This design was run with modified .lib files in place of the original ASAP7 PDK's. Gate delays, capacitances and power were changed (see the excerpt below), so these are not the results of the original ASAP7. The PDK's .lef, .gds and wire RC files are unchanged.

==> src/rtl/parking_zone_indicator_pkg.sv <==
// Shared zone-state encodings and LED-pair mapping for the parking zone indicator.
package parking_zone_indicator_pkg;

    typedef enum logic [1:0] {
        ST_FREE = 2'b00,
        ST_LOW  = 2'b01,
        ST_FULL = 2'b10
    } zone_state_e;

    typedef struct packed {
        logic green;
        logic red;
    } led_pair_t;

    localparam led_pair_t LED_DARK  = '{green: 1'b0, red: 1'b0};
    localparam led_pair_t LED_BOTH  = '{green: 1'b1, red: 1'b1};
    localparam led_pair_t LED_GREEN = '{green: 1'b1, red: 1'b0};
    localparam led_pair_t LED_RED   = '{green: 1'b0, red: 1'b1};

    // LED pair for an enabled zone; LOW blinks green with the shared phase.
    function automatic led_pair_t led_map(input zone_state_e st, input logic blink_phase);
        led_pair_t pair;
        case (st)
            ST_FREE: pair = LED_GREEN;
            ST_LOW:  pair = '{green: blink_phase, red: 1'b0};
            default: pair = LED_RED;
        endcase
        return pair;
    endfunction

endpackage

==> src/rtl/parking_zone_indicator_dwell_fsm.sv <==
// Per-zone count register, classifier and dwell (anti-flicker) filter with committed state.
module zone_dwell_fsm
    import parking_zone_indicator_pkg::*;
#(
    parameter int unsigned COUNT_W     = 5,
    parameter int unsigned LOW_THRESH  = 2,
    parameter int unsigned HOLD_CYCLES = 4
) (
    input  logic               clk,
    input  logic               rst_n,
    input  logic [COUNT_W-1:0] slots,
    output zone_state_e        state,
    output logic               state_chg
);

    localparam int unsigned     DWELL_W = $clog2(HOLD_CYCLES + 1);
    localparam longint unsigned CNT_MAX = (64'd1 << COUNT_W) - 64'd1;
    // Thresholds beyond the count range saturate, so every non-zero count is LOW.
    localparam logic [COUNT_W-1:0] THRESH =
        (64'(LOW_THRESH) > CNT_MAX) ? COUNT_W'(CNT_MAX) : COUNT_W'(LOW_THRESH);

    logic [COUNT_W-1:0] count_q;
    zone_state_e        state_q,   state_d;
    zone_state_e        pending_q, pending_d;
    logic [DWELL_W-1:0] dwell_q,   dwell_d;
    logic [DWELL_W-1:0] dwell_inc;
    logic               chg_q,     chg_d;
    zone_state_e        cand;

    always_comb begin : classify
        if (count_q == '0) begin
            cand = ST_FULL;
        end else if (count_q <= THRESH) begin
            cand = ST_LOW;
        end else begin
            cand = ST_FREE;
        end
    end

    // A candidate must differ from the committed state for HOLD_CYCLES consecutive cycles.
    always_comb begin : dwell_next
        state_d   = state_q;
        pending_d = pending_q;
        dwell_d   = dwell_q;
        chg_d     = 1'b0;
        dwell_inc = dwell_q + DWELL_W'(1);
        if (cand == state_q) begin
            dwell_d = '0;
        end else begin
            if (cand != pending_q) begin
                pending_d = cand;
                dwell_inc = DWELL_W'(1);
            end
            if (dwell_inc == DWELL_W'(HOLD_CYCLES)) begin
                state_d = cand;
                dwell_d = '0;
                chg_d   = 1'b1;
            end else begin
                dwell_d = dwell_inc;
            end
        end
    end

    always_ff @(posedge clk or negedge rst_n) begin : regs
        if (!rst_n) begin
            count_q   <= '0;
            state_q   <= ST_FULL;
            pending_q <= ST_FREE;
            dwell_q   <= '0;
            chg_q     <= 1'b0;
        end else begin
            count_q   <= slots;
            state_q   <= state_d;
            pending_q <= pending_d;
            dwell_q   <= dwell_d;
            chg_q     <= chg_d;
        end
    end

    assign state     = state_q;
    assign state_chg = chg_q;

endmodule

==> src/rtl/parking_zone_indicator.sv <==
// Multi-zone parking indicator: per-zone dwell filters, shared blink prescaler, registered LED mux.
module parking_zone_indicator
    import parking_zone_indicator_pkg::*;
#(
    parameter int unsigned NUM_ZONES   = 2,
    parameter int unsigned COUNT_W     = 5,
    parameter int unsigned LOW_THRESH  = 2,
    parameter int unsigned HOLD_CYCLES = 4,
    parameter int unsigned BLINK_DIV   = 25000000
) (
    input  logic                         clk,
    input  logic                         rst_n,
    input  logic [NUM_ZONES*COUNT_W-1:0] slots_avail,
    input  logic [NUM_ZONES-1:0]         zone_en,
    input  logic                         lamp_test,
    output logic [NUM_ZONES-1:0]         led_green,
    output logic [NUM_ZONES-1:0]         led_red,
    output logic [2*NUM_ZONES-1:0]       zone_state,
    output logic [NUM_ZONES-1:0]         state_chg
);

    localparam int unsigned PRESC_W = (BLINK_DIV > 1) ? $clog2(BLINK_DIV) : 1;

    logic [PRESC_W-1:0]   presc_q;
    logic                 blink_phase;
    logic                 presc_wrap_c;
    zone_state_e          zone_st [NUM_ZONES];
    logic [NUM_ZONES-1:0] led_green_d;
    logic [NUM_ZONES-1:0] led_red_d;
    led_pair_t            pair;

    for (genvar z = 0; z < NUM_ZONES; z++) begin : g_zone
        zone_dwell_fsm #(
            .COUNT_W     (COUNT_W),
            .LOW_THRESH  (LOW_THRESH),
            .HOLD_CYCLES (HOLD_CYCLES)
        ) u_dwell (
            .clk       (clk),
            .rst_n     (rst_n),
            .slots     (slots_avail[z*COUNT_W +: COUNT_W]),
            .state     (zone_st[z]),
            .state_chg (state_chg[z])
        );
        assign zone_state[2*z +: 2] = zone_st[z];
    end

    assign presc_wrap_c = (presc_q == PRESC_W'(BLINK_DIV - 1));

    // Free-running blink timebase shared by all zones.
    always_ff @(posedge clk or negedge rst_n) begin : blink_prescaler
        if (!rst_n) begin
            presc_q     <= '0;
            blink_phase <= 1'b0;
        end else if (presc_wrap_c) begin
            presc_q     <= '0;
            blink_phase <= ~blink_phase;
        end else begin
            presc_q     <= presc_q + PRESC_W'(1);
        end
    end

    always_comb begin : led_next
        led_green_d = '0;
        led_red_d   = '0;
        pair        = LED_DARK;
        for (int z = 0; z < NUM_ZONES; z++) begin
            if (lamp_test) begin
                pair = LED_BOTH;
            end else if (zone_en[z]) begin
                pair = led_map(zone_st[z], blink_phase);
            end else begin
                pair = LED_DARK;
            end
            led_green_d[z] = pair.green;
            led_red_d[z]   = pair.red;
        end
    end

    always_ff @(posedge clk or negedge rst_n) begin : led_regs
        if (!rst_n) begin
            led_green <= '0;
            led_red   <= '1;
        end else begin
            led_green <= led_green_d;
            led_red   <= led_red_d;
        end
    end

endmodule

==> config.mk <==
export PLATFORM = asap7
export DESIGN_NAME = parking_zone_indicator
export DESIGN_NICKNAME = d
export VERILOG_FILES = /design/src/rtl/parking_zone_indicator_pkg.sv /design/src/rtl/parking_zone_indicator_dwell_fsm.sv /design/src/rtl/parking_zone_indicator.sv
export SDC_FILE = /design/constraint.sdc
export NUM_CORES = 1
export LEC_CHECK = 0
export BC_NLDM_LIB_FILES = /design/modified/asap7sc7p5t_AO_RVT_FF_nldm_211120.lib /design/modified/asap7sc7p5t_INVBUF_RVT_FF_nldm_220122.lib /design/modified/asap7sc7p5t_OA_RVT_FF_nldm_211120.lib /design/modified/asap7sc7p5t_SIMPLE_RVT_FF_nldm_211120.lib /design/modified/asap7sc7p5t_SEQ_RVT_FF_nldm_220123.lib
export BUFFER_PORTS_ARGS = -buffer_cell BUFx2_ASAP7_75t_R
export CAP_MARGIN = 20
export CORE_AREA = 3 3 10.9 11.1
export CORNER = BC
export CTS_BUF_LIST = BUFx16f_ASAP7_75t_R
export DETAILED_ROUTE_END_ITERATION = 8
export DIE_AREA = 0 0 13.9 14.1
export GPL_ROUTABILITY_DRIVEN = 0
export PLACE_DENSITY = 0.87
export SETUP_SLACK_MARGIN = 15.0
export SYNTH_ARGS = -nofsm -noshare
export SYNTH_HDL_FRONTEND = slang
export SYNTH_SLANG_ARGS = --single-unit
==> constraint.sdc <==
# times in ps, capacitances in fF
create_clock -name clk -period 450 [get_ports clk]
set_clock_uncertainty 5 [all_clocks]
set_input_delay 45 -clock clk [delete_from_list [all_inputs] [get_ports clk]]
set_output_delay 45 -clock clk [all_outputs]
set_load 3 [all_outputs]
==> asap7_excerpts/config.mk <==
# Excerpt of asap7/config.mk
# A value set with ?= is a default, which the design's own settings replace.
export DONT_USE_CELLS          = *x1p*_ASAP7* *xp*_ASAP7*
export DONT_USE_CELLS          += SDF* ICG*
export IO_PLACER_H             ?= M4
export IO_PLACER_V             ?= M5
export MIN_ROUTING_LAYER       ?= M2
export MIN_CLK_ROUTING_LAYER   ?= M4
export MAX_ROUTING_LAYER       ?= M7
==> asap7_excerpts/tech.lef <==
# Excerpt of asap7/lef/asap7_tech_1x_201209.lef
LAYER M2
  TYPE ROUTING ;
  DIRECTION HORIZONTAL ;
  WIDTH 0.018 ;
  PITCH 0.045 0.036 ;
END M2
LAYER M3
  TYPE ROUTING ;
  DIRECTION VERTICAL ;
  PITCH 0.036 ;
  WIDTH 0.018 ;
END M3
LAYER M4
  TYPE ROUTING ;
  DIRECTION HORIZONTAL ;
  PITCH 0.048 ;
  WIDTH 0.024 ;
END M4
LAYER M5
  TYPE ROUTING ;
  DIRECTION VERTICAL ;
  PITCH 0.048 ;
  WIDTH 0.024 ;
END M5
LAYER M6
  TYPE ROUTING ;
  DIRECTION HORIZONTAL ;
  PITCH 0.064 ;
  WIDTH 0.032 ;
END M6
LAYER M7
  TYPE ROUTING ;
  DIRECTION VERTICAL ;
  PITCH 0.064 ;
  WIDTH 0.032 ;
  TYPE ROUTING ;
  DIRECTION VERTICAL ;
END M7
# Excerpt of asap7/lef/asap7sc7p5t_28_R_1x_220121a.lef
SITE asap7sc7p5t
  CLASS CORE ;
  SIZE 0.054 BY 0.270 ;
END asap7sc7p5t
==> asap7_excerpts/setRC.tcl <==
# Excerpt of asap7/setRC.tcl
# kohm/um and fF/um, for estimates until the routed wires are extracted.
set_layer_rc -layer M2 -resistance 4.62311E-02 -capacitance 1.84542E-01
set_layer_rc -layer M3 -resistance 3.63251E-02 -capacitance 1.53955E-01
set_layer_rc -layer M4 -resistance 2.03083E-02 -capacitance 1.89434E-01
set_layer_rc -layer M5 -resistance 1.93005E-02 -capacitance 1.71593E-01
set_layer_rc -layer M6 -resistance 1.18619E-02 -capacitance 1.76146E-01
set_layer_rc -layer M7 -resistance 1.25311E-02 -capacitance 1.47030E-01
set_wire_rc -signal -resistance 3.23151E-02 -capacitance 1.73323E-01
set_wire_rc -clock -resistance 5.13971E-02 -capacitance 1.44549E-01
==> asap7_excerpts/modified/cells.lib <==
/* modified .lib (not the original values) */
/* An excerpt, not the whole library; the values are the modified ones that the flow read. It holds,
   for a selection of cell families, the type with the most total area after synthesis (run 1). Some
   cells of the worst setup path after synthesis (run 1) are included. Some of that path's arcs have
   their delay table, with only the index points near the path's slews and loads. The other tables
   are samples, cut to their first index points. All files have the units and conditions of the
   first. Other cells, attributes and tables are omitted. */
/* /design/modified/asap7sc7p5t_AO_RVT_FF_nldm_211120.lib (modified) */
library (asap7sc7p5t_AO_RVT_FF_nldm_211120) {
  delay_model : table_lookup;
  capacitive_load_unit (1,ff);
  leakage_power_unit : "1pW";
  time_unit : "1ps";
  voltage_unit : "1V";
  nom_voltage : 0.77;
  lu_table_template (delay_template_7x7_x1) {
    variable_1 : input_net_transition;
    variable_2 : total_output_net_capacitance;
  }
  cell (AO21x1_ASAP7_75t_R) {
    area : 0.08748;
    leakage_power () {
      value : 165.671;
    }
    pin (Y) {
      direction : output;
      function : "(A1 * A2) + (B)";
      timing () {
        related_pin : "A1";
        timing_sense : positive_unate;
        timing_type : combinational;
        cell_rise (delay_template_7x7_x1) {
          index_1 ("5, 10, 20");
          index_2 ("0.72, 1.44, 2.88");
          values ( \
            "19.0735, 22.5922, 28.8946", \
            "20.4316, 23.956, 30.2501", \
            "22.6802, 26.2691, 32.6301" \
          );
        }
      }
    }
    pin (A1) {
      direction : input;
      capacitance : 0.626208;
    }
    pin (A2) {
      direction : input;
      capacitance : 0.640515;
    }
    pin (B) {
      direction : input;
      capacitance : 0.640808;
    }
  }
}
/* /design/modified/asap7sc7p5t_INVBUF_RVT_FF_nldm_220122.lib (modified) */
library (asap7sc7p5t_INVBUF_RVT_FF_nldm_211120) {
  lu_table_template (delay_template_7x7_x1) {
    variable_1 : input_net_transition;
    variable_2 : total_output_net_capacitance;
  }
  cell (BUFx2_ASAP7_75t_R) {
    area : 0.0729;
    leakage_power () {
      value : 145.254;
    }
    pin (Y) {
      direction : output;
      function : "A";
      timing () {
        related_pin : "A";
        timing_sense : positive_unate;
        timing_type : combinational;
        cell_rise (delay_template_7x7_x1) {
          index_1 ("5, 10");
          index_2 ("1.44, 2.88");
          values ( \
            "12.9613, 15.2973", \
            "14.5188, 16.8487" \
          );
        }
      }
    }
    pin (A) {
      direction : input;
      capacitance : 0.461634;
    }
  }
  cell (INVx1_ASAP7_75t_R) {
    area : 0.04374;
    leakage_power () {
      value : 63.9278;
    }
    pin (Y) {
      direction : output;
      function : "!A";
      timing () {
        related_pin : "A";
        timing_sense : negative_unate;
        timing_type : combinational;
        cell_rise (delay_template_7x7_x1) {
          index_1 ("5, 10, 20");
          index_2 ("0.72, 1.44, 2.88");
          values ( \
            "7.31025, 10.0899, 15.5328", \
            "9.39056, 12.4568, 17.8752", \
            "12.3346, 16.4075, 22.8255" \
          );
        }
      }
    }
    pin (A) {
      direction : input;
      capacitance : 0.594833;
    }
  }
}
/* /design/modified/asap7sc7p5t_OA_RVT_FF_nldm_211120.lib (modified) */
library (asap7sc7p5t_OA_RVT_FF_nldm_211120) {
  lu_table_template (delay_template_7x7_x1) {
    variable_1 : input_net_transition;
    variable_2 : total_output_net_capacitance;
  }
  cell (OAI21x1_ASAP7_75t_R) {
    area : 0.11664;
    leakage_power () {
      value : 221.611;
    }
    pin (Y) {
      direction : output;
      function : "(!A1 * !A2) + (!B)";
      timing () {
        related_pin : "A1";
        timing_sense : negative_unate;
        timing_type : combinational;
        cell_rise (delay_template_7x7_x1) {
          index_1 ("5, 10, 20");
          index_2 ("0.72, 1.44");
          values ( \
            "7.92906, 9.92164", \
            "9.4947, 11.456", \
            "12.1076, 14.5335" \
          );
        }
      }
    }
    pin (A1) {
      direction : input;
      capacitance : 1.04094;
    }
    pin (A2) {
      direction : input;
      capacitance : 0.906293;
    }
    pin (B) {
      direction : input;
      capacitance : 1.15827;
    }
  }
}
/* /design/modified/asap7sc7p5t_SIMPLE_RVT_FF_nldm_211120.lib (modified) */
library (asap7sc7p5t_SIMPLE_RVT_FF_nldm_250407) {
  lu_table_template (delay_template_7x7) {
    variable_1 : input_net_transition;
    variable_2 : total_output_net_capacitance;
  }
  power_lut_template (power_template_7x7) {
    variable_1 : input_transition_time;
    variable_2 : total_output_net_capacitance;
  }
  cell (AND2x2_ASAP7_75t_R) {
    area : 0.08748;
    cell_leakage_power : 234.871;
    leakage_power () {
      value : 234.871;
    }
    pin (Y) {
      direction : output;
      function : "(A * B)";
    }
    pin (A) {
      direction : input;
      capacitance : 0.429801;
    }
    pin (B) {
      direction : input;
      capacitance : 0.438528;
    }
  }
  cell (AND3x2_ASAP7_75t_R) {
    area : 0.10206;
    pin (Y) {
      direction : output;
      function : "(A * B * C)";
      timing () {
        related_pin : "C";
        timing_sense : positive_unate;
        timing_type : combinational;
        cell_rise (delay_template_7x7) {
          index_1 ("10, 20, 40");
          index_2 ("1.44, 2.88, 5.76");
          values ( \
            "36.646, 41.6226, 49.8875", \
            "38.818, 43.7971, 52.0479", \
            "42.2389, 47.3142, 55.7098" \
          );
        }
      }
    }
    pin (A) {
      direction : input;
      capacitance : 0.497136;
    }
    pin (B) {
      direction : input;
      capacitance : 0.465375;
    }
    pin (C) {
      direction : input;
      capacitance : 0.490594;
    }
  }
  cell (NAND2x1_ASAP7_75t_R) {
    area : 0.08748;
    cell_leakage_power : 170.143;
    leakage_power () {
      value : 170.143;
    }
    pin (Y) {
      direction : output;
      function : "(!A) + (!B)";
      timing () {
        related_pin : "B";
        timing_sense : negative_unate;
        timing_type : combinational;
        cell_rise (delay_template_7x7) {
          index_1 ("20, 40, 80");
          index_2 ("0.72, 1.44");
          values ( \
            "15.1698, 19.3884", \
            "20.1278, 25.6549", \
            "27.5569, 34.8345" \
          );
        }
      }
    }
    pin (A) {
      direction : input;
      capacitance : 0.927923;
    }
    pin (B) {
      direction : input;
      capacitance : 0.929273;
    }
  }
  cell (NOR2x1_ASAP7_75t_R) {
    area : 0.08748;
    cell_leakage_power : 69.7268;
    leakage_power () {
      value : 69.7268;
    }
    pin (Y) {
      direction : output;
      function : "(!A * !B)";
      timing () {
        related_pin : "A";
        timing_sense : negative_unate;
        timing_type : combinational;
        cell_rise (delay_template_7x7) {
          index_1 ("5, 10, 20");
          index_2 ("0.72, 1.44, 2.88");
          values ( \
            "7.41358, 9.47765, 13.5147", \
            "8.74522, 10.8752, 14.9324", \
            "10.4608, 13.0003, 17.5085" \
          );
        }
      }
    }
    pin (A) {
      direction : input;
      capacitance : 1.15481;
    }
    pin (B) {
      direction : input;
      capacitance : 1.17044;
    }
  }
  cell (OR3x1_ASAP7_75t_R) {
    area : 0.08748;
    cell_leakage_power : 133.236;
    leakage_power () {
      value : 133.236;
    }
    pin (Y) {
      direction : output;
      function : "(A) + (B) + (C)";
      internal_power () {
        related_pin : "C";
        rise_power (power_template_7x7) {
          index_1 ("5, 10");
          index_2 ("0.72, 1.44");
          values ( \
            "0.445178, 0.459747", \
            "0.434096, 0.44568" \
          );
        }
      }
    }
    pin (A) {
      direction : input;
      capacitance : 0.627547;
    }
    pin (B) {
      direction : input;
      capacitance : 0.58866;
    }
    pin (C) {
      direction : input;
      capacitance : 0.620417;
    }
  }
  cell (OR4x1_ASAP7_75t_R) {
    area : 0.10206;
    pin (Y) {
      direction : output;
      function : "(A) + (B) + (C) + (D)";
      timing () {
        related_pin : "B";
        timing_sense : positive_unate;
        timing_type : combinational;
        cell_fall (delay_template_7x7) {
          index_1 ("40, 80");
          index_2 ("0.72, 1.44, 2.88");
          values ( \
            "46.3209, 50.8206, 58.0299", \
            "55.5005, 60.0915, 67.481" \
          );
        }
      }
    }
    pin (A) {
      direction : input;
      capacitance : 0.630653;
    }
    pin (B) {
      direction : input;
      capacitance : 0.589099;
    }
    pin (C) {
      direction : input;
      capacitance : 0.587841;
    }
    pin (D) {
      direction : input;
      capacitance : 0.605225;
    }
  }
  cell (OR5x1_ASAP7_75t_R) {
    area : 0.11664;
    pin (Y) {
      direction : output;
      function : "(A) + (B) + (C) + (D) + (E)";
      timing () {
        related_pin : "E";
        timing_sense : positive_unate;
        timing_type : combinational;
        cell_fall (delay_template_7x7) {
          index_1 ("20, 40");
          index_2 ("2.88, 5.76, 11.52");
          values ( \
            "63.6062, 76.4137, 98.6607", \
            "67.2269, 80.0821, 102.341" \
          );
        }
      }
    }
    pin (A) {
      direction : input;
      capacitance : 0.544646;
    }
    pin (B) {
      direction : input;
      capacitance : 0.501579;
    }
    pin (C) {
      direction : input;
      capacitance : 0.499655;
    }
    pin (D) {
      direction : input;
      capacitance : 0.500045;
    }
    pin (E) {
      direction : input;
      capacitance : 0.539183;
    }
  }
  cell (TIEHIx1_ASAP7_75t_R) {
    area : 0.04374;
    cell_leakage_power : 1.80753;
    leakage_power () {
      value : 1.80753;
    }
    pin (H) {
      direction : output;
      function : "1";
    }
  }
  cell (XOR2x2_ASAP7_75t_R) {
    area : 0.16038;
    cell_leakage_power : 416.381;
    leakage_power () {
      value : 416.381;
    }
    pin (Y) {
      direction : output;
      function : "(A * !B) + (!A * B)";
      timing () {
        related_pin : "A";
        timing_sense : non_unate;
        timing_type : combinational;
        cell_rise (delay_template_7x7) {
          index_1 ("5, 10");
          index_2 ("1.44, 2.88, 5.76");
          values ( \
            "28.6345, 31.8392, 37.2945", \
            "30.4534, 33.6632, 39.1175" \
          );
        }
      }
      internal_power () {
        related_pin : "B";
        rise_power (power_template_7x7) {
          index_1 ("5, 10, 20");
          index_2 ("1.44, 2.88, 5.76");
          values ( \
            "1.20768, 1.2203, 1.24111", \
            "1.19625, 1.21141, 1.22788", \
            "1.18977, 1.20399, 1.22244" \
          );
        }
      }
    }
    pin (A) {
      direction : input;
      capacitance : 0.886285;
    }
    pin (B) {
      direction : input;
      capacitance : 0.962749;
    }
  }
}
/* /design/modified/asap7sc7p5t_SEQ_RVT_FF_nldm_220123.lib (modified) */
library (asap7sc7p5t_SEQ_RVT_FF_nldm_220123) {
  lu_table_template (delay_template_7x7) {
    variable_1 : input_net_transition;
    variable_2 : total_output_net_capacitance;
  }
  power_lut_template (passive_power_template_7x1) {
    variable_1 : input_transition_time;
  }
  cell (DFFASRHQNx1_ASAP7_75t_R) {
    area : 0.37908;
    leakage_power () {
      value : 474.771;
    }
    pin (QN) {
      direction : output;
      function : "IQN";
      timing () {
        related_pin : "CLK";
        timing_sense : non_unate;
        timing_type : rising_edge;
        cell_fall (delay_template_7x7) {
          index_1 ("5, 10, 20");
          index_2 ("2.88, 5.76, 11.52");
          values ( \
            "45.8215, 55.2621, 70.4872", \
            "47.3286, 56.7664, 71.9909", \
            "50.0771, 59.5154, 74.7373" \
          );
        }
      }
    }
    pin (CLK) {
      direction : input;
      capacitance : 0.467931;
      internal_power () {
        when : "(!D * !RESETN * !SETN * !QN)";
        rise_power (passive_power_template_7x1) {
          index_1 ("5, 10, 20");
          values ( \
            "0.4014, 0.395592, 0.389966" \
          );
        }
      }
    }
    pin (D) {
      direction : input;
      capacitance : 0.579789;
    }
    pin (RESETN) {
      direction : input;
      capacitance : 0.746705;
    }
    pin (SETN) {
      direction : input;
      capacitance : 1.08295;
    }
    ff (IQN,IQNN) {
      clear : "!SETN";
      clocked_on : "CLK";
      next_state : "!D";
      preset : "!RESETN";
    }
  }
}
(results with the modified .lib)
* The excerpt's cells in the synthesized netlist (run 1) *
instances and area
  library cell                  count  area (µm²)
  DFFASRHQNx1                   56     21.228
  XOR2x2                        14     2.245
  OR3x1                         15     1.312
  OR4x1                         12     1.225
  OAI21x1                       8      0.933
  INVx1                         21     0.919
  AND2x2                        10     0.875
  NOR2x1                        9      0.787
  OR5x1                         6      0.700
  BUFx2                         9      0.656
  NAND2x1                       7      0.612
  AO21x1                        5      0.437
  AND3x2                        1      0.102
  TIEHIx1                       1      0.044
  types not in the excerpt (8)  53     6.036
  all cells                     227    38.112

* Slew, load and delay along the worst setup path after synthesis (run 1) *
Ideal clock, no wire load.

launch
  path type = register to register
  launch clock arrival = 0.0 ps

arcs
  library cell  pins     transitions  slew at the input (ps)  load capacitance (fF)  arc delay (ps)  output arrival (ps)
  DFFASRHQNx1   CLK->QN  rise->fall   0.0                     3.60                   46.7            46.7
  OR5x1         E->Y     fall->fall   29.6                    3.89                   69.9            116.5
  OR4x1         B->Y     fall->fall   41.5                    1.96                   53.8            170.3
  OR5x1         E->Y     fall->fall   25.5                    3.00                   65.1            235.5
  NAND2x1       B->Y     fall->rise   35.2                    0.49                   17.3            252.7
  AND3x2        C->Y     rise->rise   20.0                    0.58                   35.9            288.6

end of the path
  arrival time = 288.6 ps
  required time = 430.1 ps
  path slack = 141.5 ps

(results with the modified .lib)
==> results.json, run 1 <==
{
  "run_status": "complete, no violations",
  "worst_hold_startpoint": "slots_avail[1]",
  "sequentialPowerShare_pct": 37.8,
  "yosysSeqAreaShare_pct": 55.70,
  "timing.critical_path.mode_cell": "OR5x1_ASAP7_75t_R",
  "syn2layout_area_growth_pct": 18.21,
  "use_m2_pct": 8.236,
  "routed-via-count": 2236,
  "cts_resizes": 0,
  "post_synth_num_cell_types": 22,
  "number_of_clock_sinks": 56,
  "initial_core_util_pct": 62.16,
  "postCtsSetupRepairBufs": 0,
  "final_core_util_pct": 73.48,
  "worstSetupEndpointType": "flip-flop",
  "cts.path.max_buffers": 2,
  "timing.max_slew.rel_slack_pct": 45.84,
  "synthCells": 227,
  "setup_slack_ps": 127.6,
  "number_of_flip_flops_and_latches_in_the_synthesized_netlist": 56,
  "cp-start-kind": "flip-flop",
  "cts-buffers-inserted": 5,
  "finalMaxSlewViolations": 0,
  "die_area_um2": 196.0,
  "first_iter_violations": 33,
  "vdd_drop_max_mv": 4.054,
  "worstPathArrival_ps": 334,
  "post-dp-hpwl_um": 463.3,
  "setup_tns_final_ps": 0,
  "path_class": "reg2reg",
  "root_buffer": "BUFx16f_ASAP7_75t_R",
  "p_sw_share_pct": 24.55,
  "pwr_density_cell_mw_per_mm2": 11370,
  "timing.critical_path.fanout_max": 6,
  "die_width_um": 13.90,
  "reg2regPathDepth": 5,
  "finalCriticalPeriod_ps": 322.4,
  "r2r_start": "presc_q[0]",
  "worst_slew_pin_slew_ps": 173.3,
  "n_fill_cell": 302,
  "hold_path_end": "g_zone[0].u_dwell.count_q[1]",
  "post-route-drc-count": 0,
  "cts_hold_repair.buffers": 0,
  "floorplan.io_pins": 25,
  "postSynthAreaPerCell_um2": 0.1679,
  "fin_crit_sh_pct": 71.64,
  "grt_start_max_net_pins": 57,
  "core-area_um2": 61.31,
  "cellInternalPower_uw": 386.3,
  "regToRegSetupSlack_ps": 128,
  "clock_slew_seen_by_the_registers_of_the_worst_setup_and_hold_paths_ps": 9,
  "switchingPower_uw": 125.7,
  "static-leakage-power_nw": 48.20,
  "grt_util_m4_pct": 1.022,
  "htreeDepth": 2,
  "tritoncts": "built",
  "antenna_violating_nets_post_route": 0,
  "worst_flop_to_flop_path_endpoint": "presc_q[18]",
  "groute.usage.overall_pct": 3.876,
  "cp_data_required_time_ps": 462,
  "cp_cell_sequence": "OR5x1, OR4x1, OR5x1, NAND2x1, AND3x2",
  "place.port_buffers": 24,
  "layout-drive-gt1-share_pct": 30.16,
  "power_uw": 512.1,
  "critical_path.slowest_cell": "OR5x1_ASAP7_75t_R",
  "synthesis.area_um2": 38.11,
  "insertion_delay_ps": 32,
  "yosysWarnings": 1,
  "post_drt_via_cell_ratio": 6.160,
  "fp.dieH_um": 14.10,
  "antenna-diode-count": 0,
  "finalSetupViolations": 0,
  "placementRows": 29,
  "preCtsSetupSlack_ps": 130.4,
  "final_net_count": 319,
  "groute.layer.m3.usage_pct": 7.714,
  "finalWirelength_um": 596,
  "global_route.peak_usage_layer": "M2",
  "multi_input_comb_area_um2": 15.27,
  "grt_first_pass_wirelength_um": 996,
  "combinationalPowerShare_pct": 22.8,
  "final_cell_mix": "DFFASRHQNx1_ASAP7_75t_R, TIEHIx1_ASAP7_75t_R, BUFx2_ASAP7_75t_R, INVx1_ASAP7_75t_R, OR3x1_ASAP7_75t_R",
  "final-hold-violation-count": 0,
  "rsz0062_at_grt": "no",
  "grt_pass1_vias": 2184,
  "max-cap-violations": 0,
  "drt-wirelength-per-cell_um": 1.642,
  "p_clk_share_pct": 39.3,
  "fmaxAchievable_mhz": 3102,
  "ff_latch_area_um2": 21.23,
  "min-delay-path-class": "in2reg",
  "grt_remaining_overflow": 0,
  "first_pass_iters": 2,
  "timing.hold.worst_path_depth": 1,
  "slowest_delay_ps": 73
}
cell type report:
cell class                 count  area share (%)
multi-input combinational    140           33.88
timing repair buffer          24           3.883
clock inverter                 3          0.3236
tap                           58           3.754
inverter                      21           2.039
clock buffer                   5           3.560
sequential                    56           47.12
tie                           56           5.437
worst max-delay path: cells and delay by family (launching register included):
kind             cells  cell delay (ps)
DFF                  1               51
and+or+nand+nor      5              251
power by group through the flow:
| stage | sequential (mW) | clock (mW) | combinational [mW] |
|---|---|---|---|
| after floorplan | 0.194 | 0 | 0.0970 |
| after global placement | 0.196 | 0 | 0.116 |
| after detailed placement | 0.197 | 0 | 0.117 |
| after CTS | 0.194 | 0.202 | 0.117 |
| after global routing | 0.195 | 0.207 | 0.123 |
| final | 0.194 | 0.201 | 0.117 |
sequential cells by signal (all words and copies together) (netlist names):
signal                    flops
blink_phase                   1
g_zone.u_dwell.dwell_q        6
g_zone.u_dwell.pending_q      4
g_zone.u_dwell.state_chg      2
g_zone.u_dwell.count_q       10
g_zone.u_dwell.state          4
presc_q                      25
led_red                       2
led_green                     2
cells by family (layout without fill, tap and decap cells):
family	Yosys count	after routing	share of synthesized area (%)
compound gates	30	30	8.454
xor+xnor	27	27	11.36
buf+inv	30	53	4.132
flops	56	56	55.70
simple gates	83	83	20.24
other cells	1	56	0.1148
worst max-delay path by stage:
stage	start	to	slack (ps)	depth (start not counted)
after CTS	presc_q[0]	presc_q[18]	129	5
after floorplan	presc_q[0]	presc_q[18]	141	5
after global placement	presc_q[0]	presc_q[18]	134	5
final	presc_q[0]	presc_q[18]	128	5
after global routing	presc_q[0]	presc_q[18]	119	5
after detailed placement	presc_q[0]	presc_q[18]	130	5
synthesized netlist by cell type:
| cell | n | share of area, % |
|---|---|---|
| AND2x2_ASAP7_75t_R | 10 | 2.3 |
| AND3x1_ASAP7_75t_R | 9 | 2.1 |
| AND3x2_ASAP7_75t_R | 1 | 0.27 |
| AND4x1_ASAP7_75t_R | 2 | 0.54 |
| AND5x1_ASAP7_75t_R | 2 | 0.61 |
| AO21x1_ASAP7_75t_R | 5 | 1.1 |
| AOI21x1_ASAP7_75t_R | 3 | 0.92 |
| BUFx2_ASAP7_75t_R | 9 | 1.7 |
| DFFASRHQNx1_ASAP7_75t_R | 56 | 56 |
| INVx1_ASAP7_75t_R | 21 | 2.4 |
| NAND2x1_ASAP7_75t_R | 7 | 1.6 |
| NOR2x1_ASAP7_75t_R | 9 | 2.1 |
| OA211x2_ASAP7_75t_R | 5 | 1.5 |
| OA21x2_ASAP7_75t_R | 9 | 2.4 |
| OAI21x1_ASAP7_75t_R | 8 | 2.4 |
| OR2x2_ASAP7_75t_R | 10 | 2.3 |
| OR3x1_ASAP7_75t_R | 15 | 3.4 |
| OR4x1_ASAP7_75t_R | 12 | 3.2 |
| OR5x1_ASAP7_75t_R | 6 | 1.8 |
| TIEHIx1_ASAP7_75t_R | 1 | 0.11 |
| XNOR2x2_ASAP7_75t_R | 13 | 5.5 |
| XOR2x2_ASAP7_75t_R | 14 | 5.9 |
through the flow:
step / area (µm²) / hold slack [ps] / instances
2_1_floorplan: 40.52 / 14.72 / 282
3_3_place_gp: 43.30 / 31.54 / 355
3_5_place_dp: 43.30 / 31.65 / 355
4_1_cts: 45.05 / 7.578 / 363
5_1_grt: 45.05 / 6.174 / 363
6_report: 45.05 / 7.986 / 363
metal layers:
layer  vias to the layer above  routed length (µm)
M2                        1234                 207
M6                           0                   0
M7                           -                   0
M1                         859                   -
M5                           0                  36
M4                          21                  53
M3                         122                 298
Note: power is estimated with default switching activity, not from simulation.
==> inputs of run 2 (changes only) <==
--- a/config.mk
+++ b/config.mk
@@ -8,13 +8,13 @@
 export BC_NLDM_LIB_FILES = /design/modified/asap7sc7p5t_AO_RVT_FF_nldm_211120.lib /design/modified/asap7sc7p5t_INVBUF_RVT_FF_nldm_220122.lib /design/modified/asap7sc7p5t_OA_RVT_FF_nldm_211120.lib /design/modified/asap7sc7p5t_SIMPLE_RVT_FF_nldm_211120.lib /design/modified/asap7sc7p5t_SEQ_RVT_FF_nldm_220123.lib
 export BUFFER_PORTS_ARGS = -buffer_cell BUFx2_ASAP7_75t_R
 export CAP_MARGIN = 20
-export CORE_AREA = 3 3 10.9 11.1
+export CORE_AREA = 3 3 11.6 11.8
 export CORNER = BC
 export CTS_BUF_LIST = BUFx16f_ASAP7_75t_R
 export DETAILED_ROUTE_END_ITERATION = 8
-export DIE_AREA = 0 0 13.9 14.1
+export DIE_AREA = 0 0 14.6 14.8
 export GPL_ROUTABILITY_DRIVEN = 0
-export PLACE_DENSITY = 0.87
+export PLACE_DENSITY = 0.79
 export SETUP_SLACK_MARGIN = 15.0
 export SYNTH_ARGS = -nofsm -noshare
 export SYNTH_HDL_FRONTEND = slang
==> constraint.sdc (replaced) <==
# times in ps, capacitances in fF
create_clock -name clk -period 280 [get_ports clk]
set_clock_uncertainty 5 [all_clocks]
set_input_delay 28 -clock clk [delete_from_list [all_inputs] [get_ports clk]]
set_output_delay 28 -clock clk [all_outputs]
set_load 3 [all_outputs]
(results with the modified .lib)
==> run 2 against run 1 <==
  * Register-to-register slack got worse by 130 ps
  * Wire length up 7.2%
  * Critical endpoint unchanged
  * Core utilization shrank 5.1 points
  * Hold slack got worse by 5.0 ps
  * Cell count grew 13%
  * Sequential power up 61%
  * Power grew 62%
  * Die area is 10% higher
  * Cell area rose by 8.4%
  * Sequential share of layout area is 3.7 points lower
==> results.json, run 2 (synthesis gave the netlist of run 1 again) <==
{
  "rsz0062_at_grt": "yes",
  "place.port_buffers": 24,
  "die_area_um2": 216.1,
  "first_iter_violations": 44,
  "grt_first_pass_wirelength_um": 1071,
  "worstPathArrival_ps": 289,
  "run_status": "complete, no violations",
  "fin_crit_sh_pct": 99.27,
  "cp-startpoint": "presc_q[4]",
  "hold-worst-slack_ps": 3.019,
  "cp_data_required_time_ps": 291,
  "max_ffs_per_register": 25,
  "syn2layout_area_growth_pct": 28.19,
  "core-area_um2": 71.41,
  "min-delay-path-class": "in2reg",
  "worst_slew_pin_slew_ps": 177.5,
  "finalMaxSlewViolations": 0,
  "first_pass_iters": 2,
  "final_net_count": 362,
  "initial_core_util_pct": 53.37,
  "insertion_delay_ps": 31,
  "setup_tns_final_ps": 0,
  "post_drt_via_cell_ratio": 6.017,
  "grt_remaining_overflow": 0,
  "max-cap-violations": 0,
  "layout-drive-gt1-share_pct": 39.48,
  "pwr_density_cell_mw_per_mm2": 16990,
  "timing.critical_path.mode_cell": "OR5x1_ASAP7_75t_R",
  "r2r_start": "presc_q[4]",
  "slowest_delay_ps": 54,
  "critical_path.slowest_cell": "OR5x1_ASAP7_75t_R",
  "antenna_violating_nets_post_route": 0,
  "vdd_drop_max_mv": 5.366,
  "root_buffer": "BUFx16f_ASAP7_75t_R",
  "floorplan.io_pins": 25,
  "crit_end": "presc_q[18]",
  "antenna-diode-count": 0,
  "post-dp-hpwl_um": 486.6,
  "n_fill_cell": 332,
  "post-route-drc-count": 0,
  "placementRows": 31,
  "finalSetupViolations": 0,
  "cts.path.max_buffers": 2,
  "static-leakage-power_nw": 57.52,
  "die_width_um": 14.60,
  "worstSetupEndpointType": "flip-flop",
  "fmaxAchievable_mhz": 3598,
  "crit_buf_inv": 1,
  "cp_cell_sequence": "OR5x1, BUFx3, OR4x1, OR5x1, NAND2x1, AND3x2",
  "final_cell_mix": "DFFASRHQNx1_ASAP7_75t_R, TIEHIx1_ASAP7_75t_R, BUFx2_ASAP7_75t_R, BUFx3_ASAP7_75t_R, INVx1_ASAP7_75t_R",
  "number_of_clock_sinks": 56,
  "routed-via-count": 2461,
  "largest_register": "presc_q",
  "timing.max_slew.rel_slack_pct": 44.52,
  "finalWirelength_um": 639,
  "path_class": "reg2reg",
  "finalCriticalPeriod_ps": 278.0,
  "worst_flop_to_flop_path_endpoint": "presc_q[18]",
  "cts-buffers-inserted": 5,
  "cp-start-kind": "flip-flop",
  "clock_slew_seen_by_the_registers_of_the_worst_setup_and_hold_paths_ps": 10,
  "grt_start_max_net_pins": 57,
  "regToRegSetupSlack_ps": 2,
  "final-hold-violation-count": 0,
  "drt-wirelength-per-cell_um": 1.562,
  "final_core_util_pct": 68.42,
  "tritoncts": "built",
  "timing.critical_path.fanout_max": 3,
  "fp.dieH_um": 14.80,
  "reg2regPathDepth": 6,
  "critical_path.top_delay_family": "simple AND/OR/NAND/NOR gates",
  "groute.usage.overall_pct": 3.729,
  "path_depth": 6,
  "top_regs": "presc_q (25), g_zone.u_dwell.count_q (10), g_zone.u_dwell.dwell_q (6)",
  "htreeDepth": 2,
  "grt_pass1_vias": 2333
}
[run 2: cell count changes in the layout (fill, tap and decap cells not counted), sizes merged]
cell | before | now
BUF | 29 | 72
INV | 24 | 23
[run 2: cell type report]
cell class	count	area (µm²)	area share [%]
clock buffers	5	1.604	3.283
well taps	62	1.808	3.700
multi-input cells	140	15.32	31.36
clock inverters	2	0.1458	0.2984
repair buffers	67	5.365	10.98
inverters	21	0.9331	1.910
flip-flops and latches	56	21.23	43.45
tie cells	56	2.449	5.013
[run 2: where the power goes]
part           internal, mW  switching [mW]
Clock                 0.227          0.0985
Sequential            0.286          0.0257
Combinational         0.112          0.0800
[run 2: worst min path at each step]
| stage | startpoint | endpoint | slack (ps) | cells past startpoint |
|---|---|---|---|---|
| after floorplan | rst_n | g_zone[0].u_dwell.state[1] | -2 | 0 |
| after global placement | slots_avail[9] | g_zone[1].u_dwell.count_q[4] | 24 | 1 |
| after detailed placement | slots_avail[2] | g_zone[0].u_dwell.count_q[2] | 24 | 1 |
| after CTS | slots_avail[2] | g_zone[0].u_dwell.count_q[2] | 3 | 2 |
| after global routing | slots_avail[1] | g_zone[0].u_dwell.count_q[1] | 1 | 2 |
| final | slots_avail[1] | g_zone[0].u_dwell.count_q[1] | 3 | 2 |
[run 2: through the flow]
step / std cells / area (µm²) / worst slack (ps) / total power [mW]
global route: 409 / 48.86 / -5.158 / 0.8535
global placement: 380 / 45.31 / 5.735 / 0.5028
finish: 409 / 48.86 / 2.034 / 0.8302
floorplan: 282 / 40.59 / -21.40 / 0.4683
CTS: 404 / 48.41 / 3.622 / 0.8338
detailed placement: 380 / 45.31 / 1.579 / 0.5056
[run 2: routing by layer]
metal	vias up	GRT usage, %	wire length (µm)
M7	-	0	0
M6	0	0	0
M5	0	1.262	26
M4	17	1.042	45
M3	132	7.725	323
M2	1368	8.001	244
M1	944	-	-
[run 2: repair_timing]
item | CTS | global route
pin swaps | 10 | 10
endpoints found under the setup margin | 8 | 13
gates resized for setup | 0 | 1
hold buffers | 10 | 0
setup buffers | 7 | 5
endpoints found under the hold margin | 10 | 0
==> inputs of run 3 (changes only) <==
--- a/config.mk
+++ b/config.mk
@@ -8,13 +8,13 @@
 export BC_NLDM_LIB_FILES = /design/modified/asap7sc7p5t_AO_RVT_FF_nldm_211120.lib /design/modified/asap7sc7p5t_INVBUF_RVT_FF_nldm_220122.lib /design/modified/asap7sc7p5t_OA_RVT_FF_nldm_211120.lib /design/modified/asap7sc7p5t_SIMPLE_RVT_FF_nldm_211120.lib /design/modified/asap7sc7p5t_SEQ_RVT_FF_nldm_220123.lib
 export BUFFER_PORTS_ARGS = -buffer_cell BUFx2_ASAP7_75t_R
 export CAP_MARGIN = 20
-export CORE_AREA = 3 3 11.6 11.8
+export CORE_AREA = 3 3 11.2 11.4
 export CORNER = BC
 export CTS_BUF_LIST = BUFx16f_ASAP7_75t_R
 export DETAILED_ROUTE_END_ITERATION = 8
-export DIE_AREA = 0 0 14.6 14.8
+export DIE_AREA = 0 0 14.2 14.4
 export GPL_ROUTABILITY_DRIVEN = 0
-export PLACE_DENSITY = 0.79
+export PLACE_DENSITY = 0.82
 export SETUP_SLACK_MARGIN = 15.0
 export SYNTH_ARGS = -nofsm -noshare
 export SYNTH_HDL_FRONTEND = slang
==> constraint.sdc (replaced) <==
# times in ps, capacitances in fF
create_clock -name clk -period 290 [get_ports clk]
set_clock_uncertainty 5 [all_clocks]
set_input_delay 29 -clock clk [delete_from_list [all_inputs] [get_ports clk]]
set_output_delay 29 -clock clk [all_outputs]
set_load 3 [all_outputs]
(results with the modified .lib)
==> run 3 against run 2 <==
  * Clock-buffer cell count unchanged
  * Hold slack worse by 1.0 ps
  * Flip-flop and latch count is the same
  * Cell area down 1.1%
  * Sequential share of layout area increased by 0.49 points
  * Non-clock buffer count down 7
  * Register-to-register slack improved by 5 ps
  * Critical path depth unchanged
  * First-iteration DRC count rose by 73%
  * Die area is 5.4% lower
  * Power shrank 2.5%
  * Largest power group unchanged
==> results.json, run 3 (synthesis gave the netlist of run 1 again) <==
{
  "run_status": "complete, no violations",
  "n_fill_cell": 307,
  "drt-wirelength-per-cell_um": 1.616,
  "cp-start-kind": "flip-flop",
  "worstPathArrival_ps": 296,
  "post_drt_via_cell_ratio": 6.137,
  "vdd_drop_max_mv": 5.393,
  "pwr_density_cell_mw_per_mm2": 16760,
  "min-delay-path-class": "in2reg",
  "number_of_clock_sinks": 56,
  "timing.critical_path.fanout_max": 4,
  "timing.critical_path.mode_cell": "OR5x1_ASAP7_75t_R",
  "max_ffs_per_register": 25,
  "postLayoutCellArea_um2": 48.32,
  "top_regs": "presc_q (25), g_zone.u_dwell.count_q (10), g_zone.u_dwell.dwell_q (6)",
  "path_depth": 6,
  "static-leakage-power_nw": 55.96,
  "max-cap-violations": 0,
  "finalCriticalPeriod_ps": 283.3,
  "largest_register": "presc_q",
  "cp_data_required_time_ps": 302,
  "placementRows": 30,
  "multi_input_comb_area_um2": 15.38,
  "final_net_count": 355,
  "power_uw": 809.8,
  "die_area_um2": 204.5,
  "fin_crit_sh_pct": 97.70,
  "grt_pass1_vias": 2354,
  "finalWirelength_um": 648,
  "number_of_non_filler_instances_in_the_completed_layout": 401,
  "cts-buffers-inserted": 5,
  "syn2layout_area_growth_pct": 26.78,
  "timing.max_slew.rel_slack_pct": 71.05,
  "crit_end": "presc_q[18]",
  "first_pass_iters": 2,
  "worstSetupEndpointType": "flip-flop",
  "htreeDepth": 2,
  "antenna_violating_nets_post_route": 0,
  "dpl.cell_count": 376,
  "fp.dieH_um": 14.40,
  "r2r_start": "presc_q[0]",
  "routed-via-count": 2461,
  "crit_buf_inv": 1,
  "post-route-drc-count": 0,
  "regToRegSetupSlack_ps": 7,
  "post-dp-hpwl_um": 493.5,
  "die_width_um": 14.20,
  "critical_path.top_delay_family": "simple AND/OR/NAND/NOR gates",
  "rsz0062_at_grt": "yes",
  "placed_instance_area_um2": 45.08,
  "layout-drive-gt1-share_pct": 37.83,
  "antenna-diode-count": 0,
  "floorplan.io_pins": 25,
  "worst_flop_to_flop_path_endpoint": "presc_q[18]",
  "groute.usage.overall_pct": 3.878,
  "critical_path.slowest_cell": "OR5x1_ASAP7_75t_R",
  "cts.path.max_buffers": 2,
  "first_iter_violations": 76,
  "finalSetupViolations": 0,
  "clock_slew_seen_by_the_registers_of_the_worst_setup_and_hold_paths_ps": 12,
  "worst_slew_pin_slew_ps": 92.65,
  "fmaxAchievable_mhz": 3529,
  "grt_first_pass_wirelength_um": 1067,
  "cp_cell_sequence": "OR5x1, BUFx3, OR4x1, OR5x1, NAND2x1, AND3x2",
  "grt_remaining_overflow": 0,
  "root_buffer": "BUFx16f_ASAP7_75t_R",
  "place.port_buffers": 24,
  "cp-startpoint": "presc_q[0]",
  "finalMaxSlewViolations": 0,
  "final_cell_mix": "DFFASRHQNx1_ASAP7_75t_R, TIEHIx1_ASAP7_75t_R, BUFx2_ASAP7_75t_R, BUFx3_ASAP7_75t_R, INVx1_ASAP7_75t_R",
  "grt_start_max_net_pins": 31,
  "ff_latch_area_um2": 21.23,
  "final-hold-violation-count": 0,
  "slowest_delay_ps": 57,
  "tritoncts": "built",
  "path_class": "reg2reg",
  "reg2regPathDepth": 6,
  "core-area_um2": 66.05,
  "insertion_delay_ps": 33,
  "initial_core_util_pct": 57.70
}
## run 3: layer usage
layer  share of wire (%)  GRT usage [%]  wire [µm]  vias to the layer above
M3                    52          8.191        335                      115
M2                    38          8.199        245                     1397
M6                     0              0          0                        0
M4                   6.9          1.097         45                       18
M1                     -              -          -                      931
M7                     0              0          0                        -
M5                   3.2          1.237         21                        0
## run 3: layout make-up
cell class              instances  share of cell area (%)
flip-flops and latches         56                   43.93
multi-input cells             140                   31.83
repair buffers                 60                   9.837
tie cells                      56                   5.069
well taps                      60                   3.621
clock buffers                   5                   3.319
inverters                      21                   1.901
clock inverters                 3                  0.4828
## run 3: how the worst min path moves through the flow
stage	start	end	slack (ps)	depth (start not counted)
final	slots_avail[2]	g_zone[0].u_dwell.count_q[2]	2	2
after global routing	slots_avail[1]	g_zone[0].u_dwell.count_q[1]	2	2
after CTS	slots_avail[1]	g_zone[0].u_dwell.count_q[1]	3	2
after detailed placement	slots_avail[5]	g_zone[1].u_dwell.count_q[0]	25	1
after global placement	slots_avail[1]	g_zone[0].u_dwell.count_q[1]	25	1
after floorplan	rst_n	g_zone[0].u_dwell.state[1]	-1	0
## run 3: where the power goes
part / internal, mW / total (mW) / switching [mW] / leakage, nW
sequential: 0.276 / 0.301 / 0.0250 / 15.0
combinational: 0.108 / 0.186 / 0.0776 / 37.9
clock: 0.222 / 0.323 / 0.101 / 3.04
## run 3: stage by stage
step	setup slack [ps]	util, %	TNS [ps]	hold slack (ps)
floorplan	-11.40	-	-21.94	-1.276
global placement	11.76	68.26	0	25.39
detailed placement	8.203	68.26	0	25.41
CTS	6.308	72.80	0	3.416
global route	2.056	73.16	0	2.195
finish	6.662	73.16	0	2.004
## run 3: repair_timing
| action | 4_1_cts | 5_1_grt |
|---|---|---|
| gates cloned | 0 | 0 |
| hold endpoints to repair | 10 | 0 |
| hold buffers | 10 | 0 |
| gates resized for setup | 0 | 1 |
| pin swaps | 6 | 7 |
| setup buffers | 5 | 2 |
| endpoints found under the setup margin | 5 | 10 |
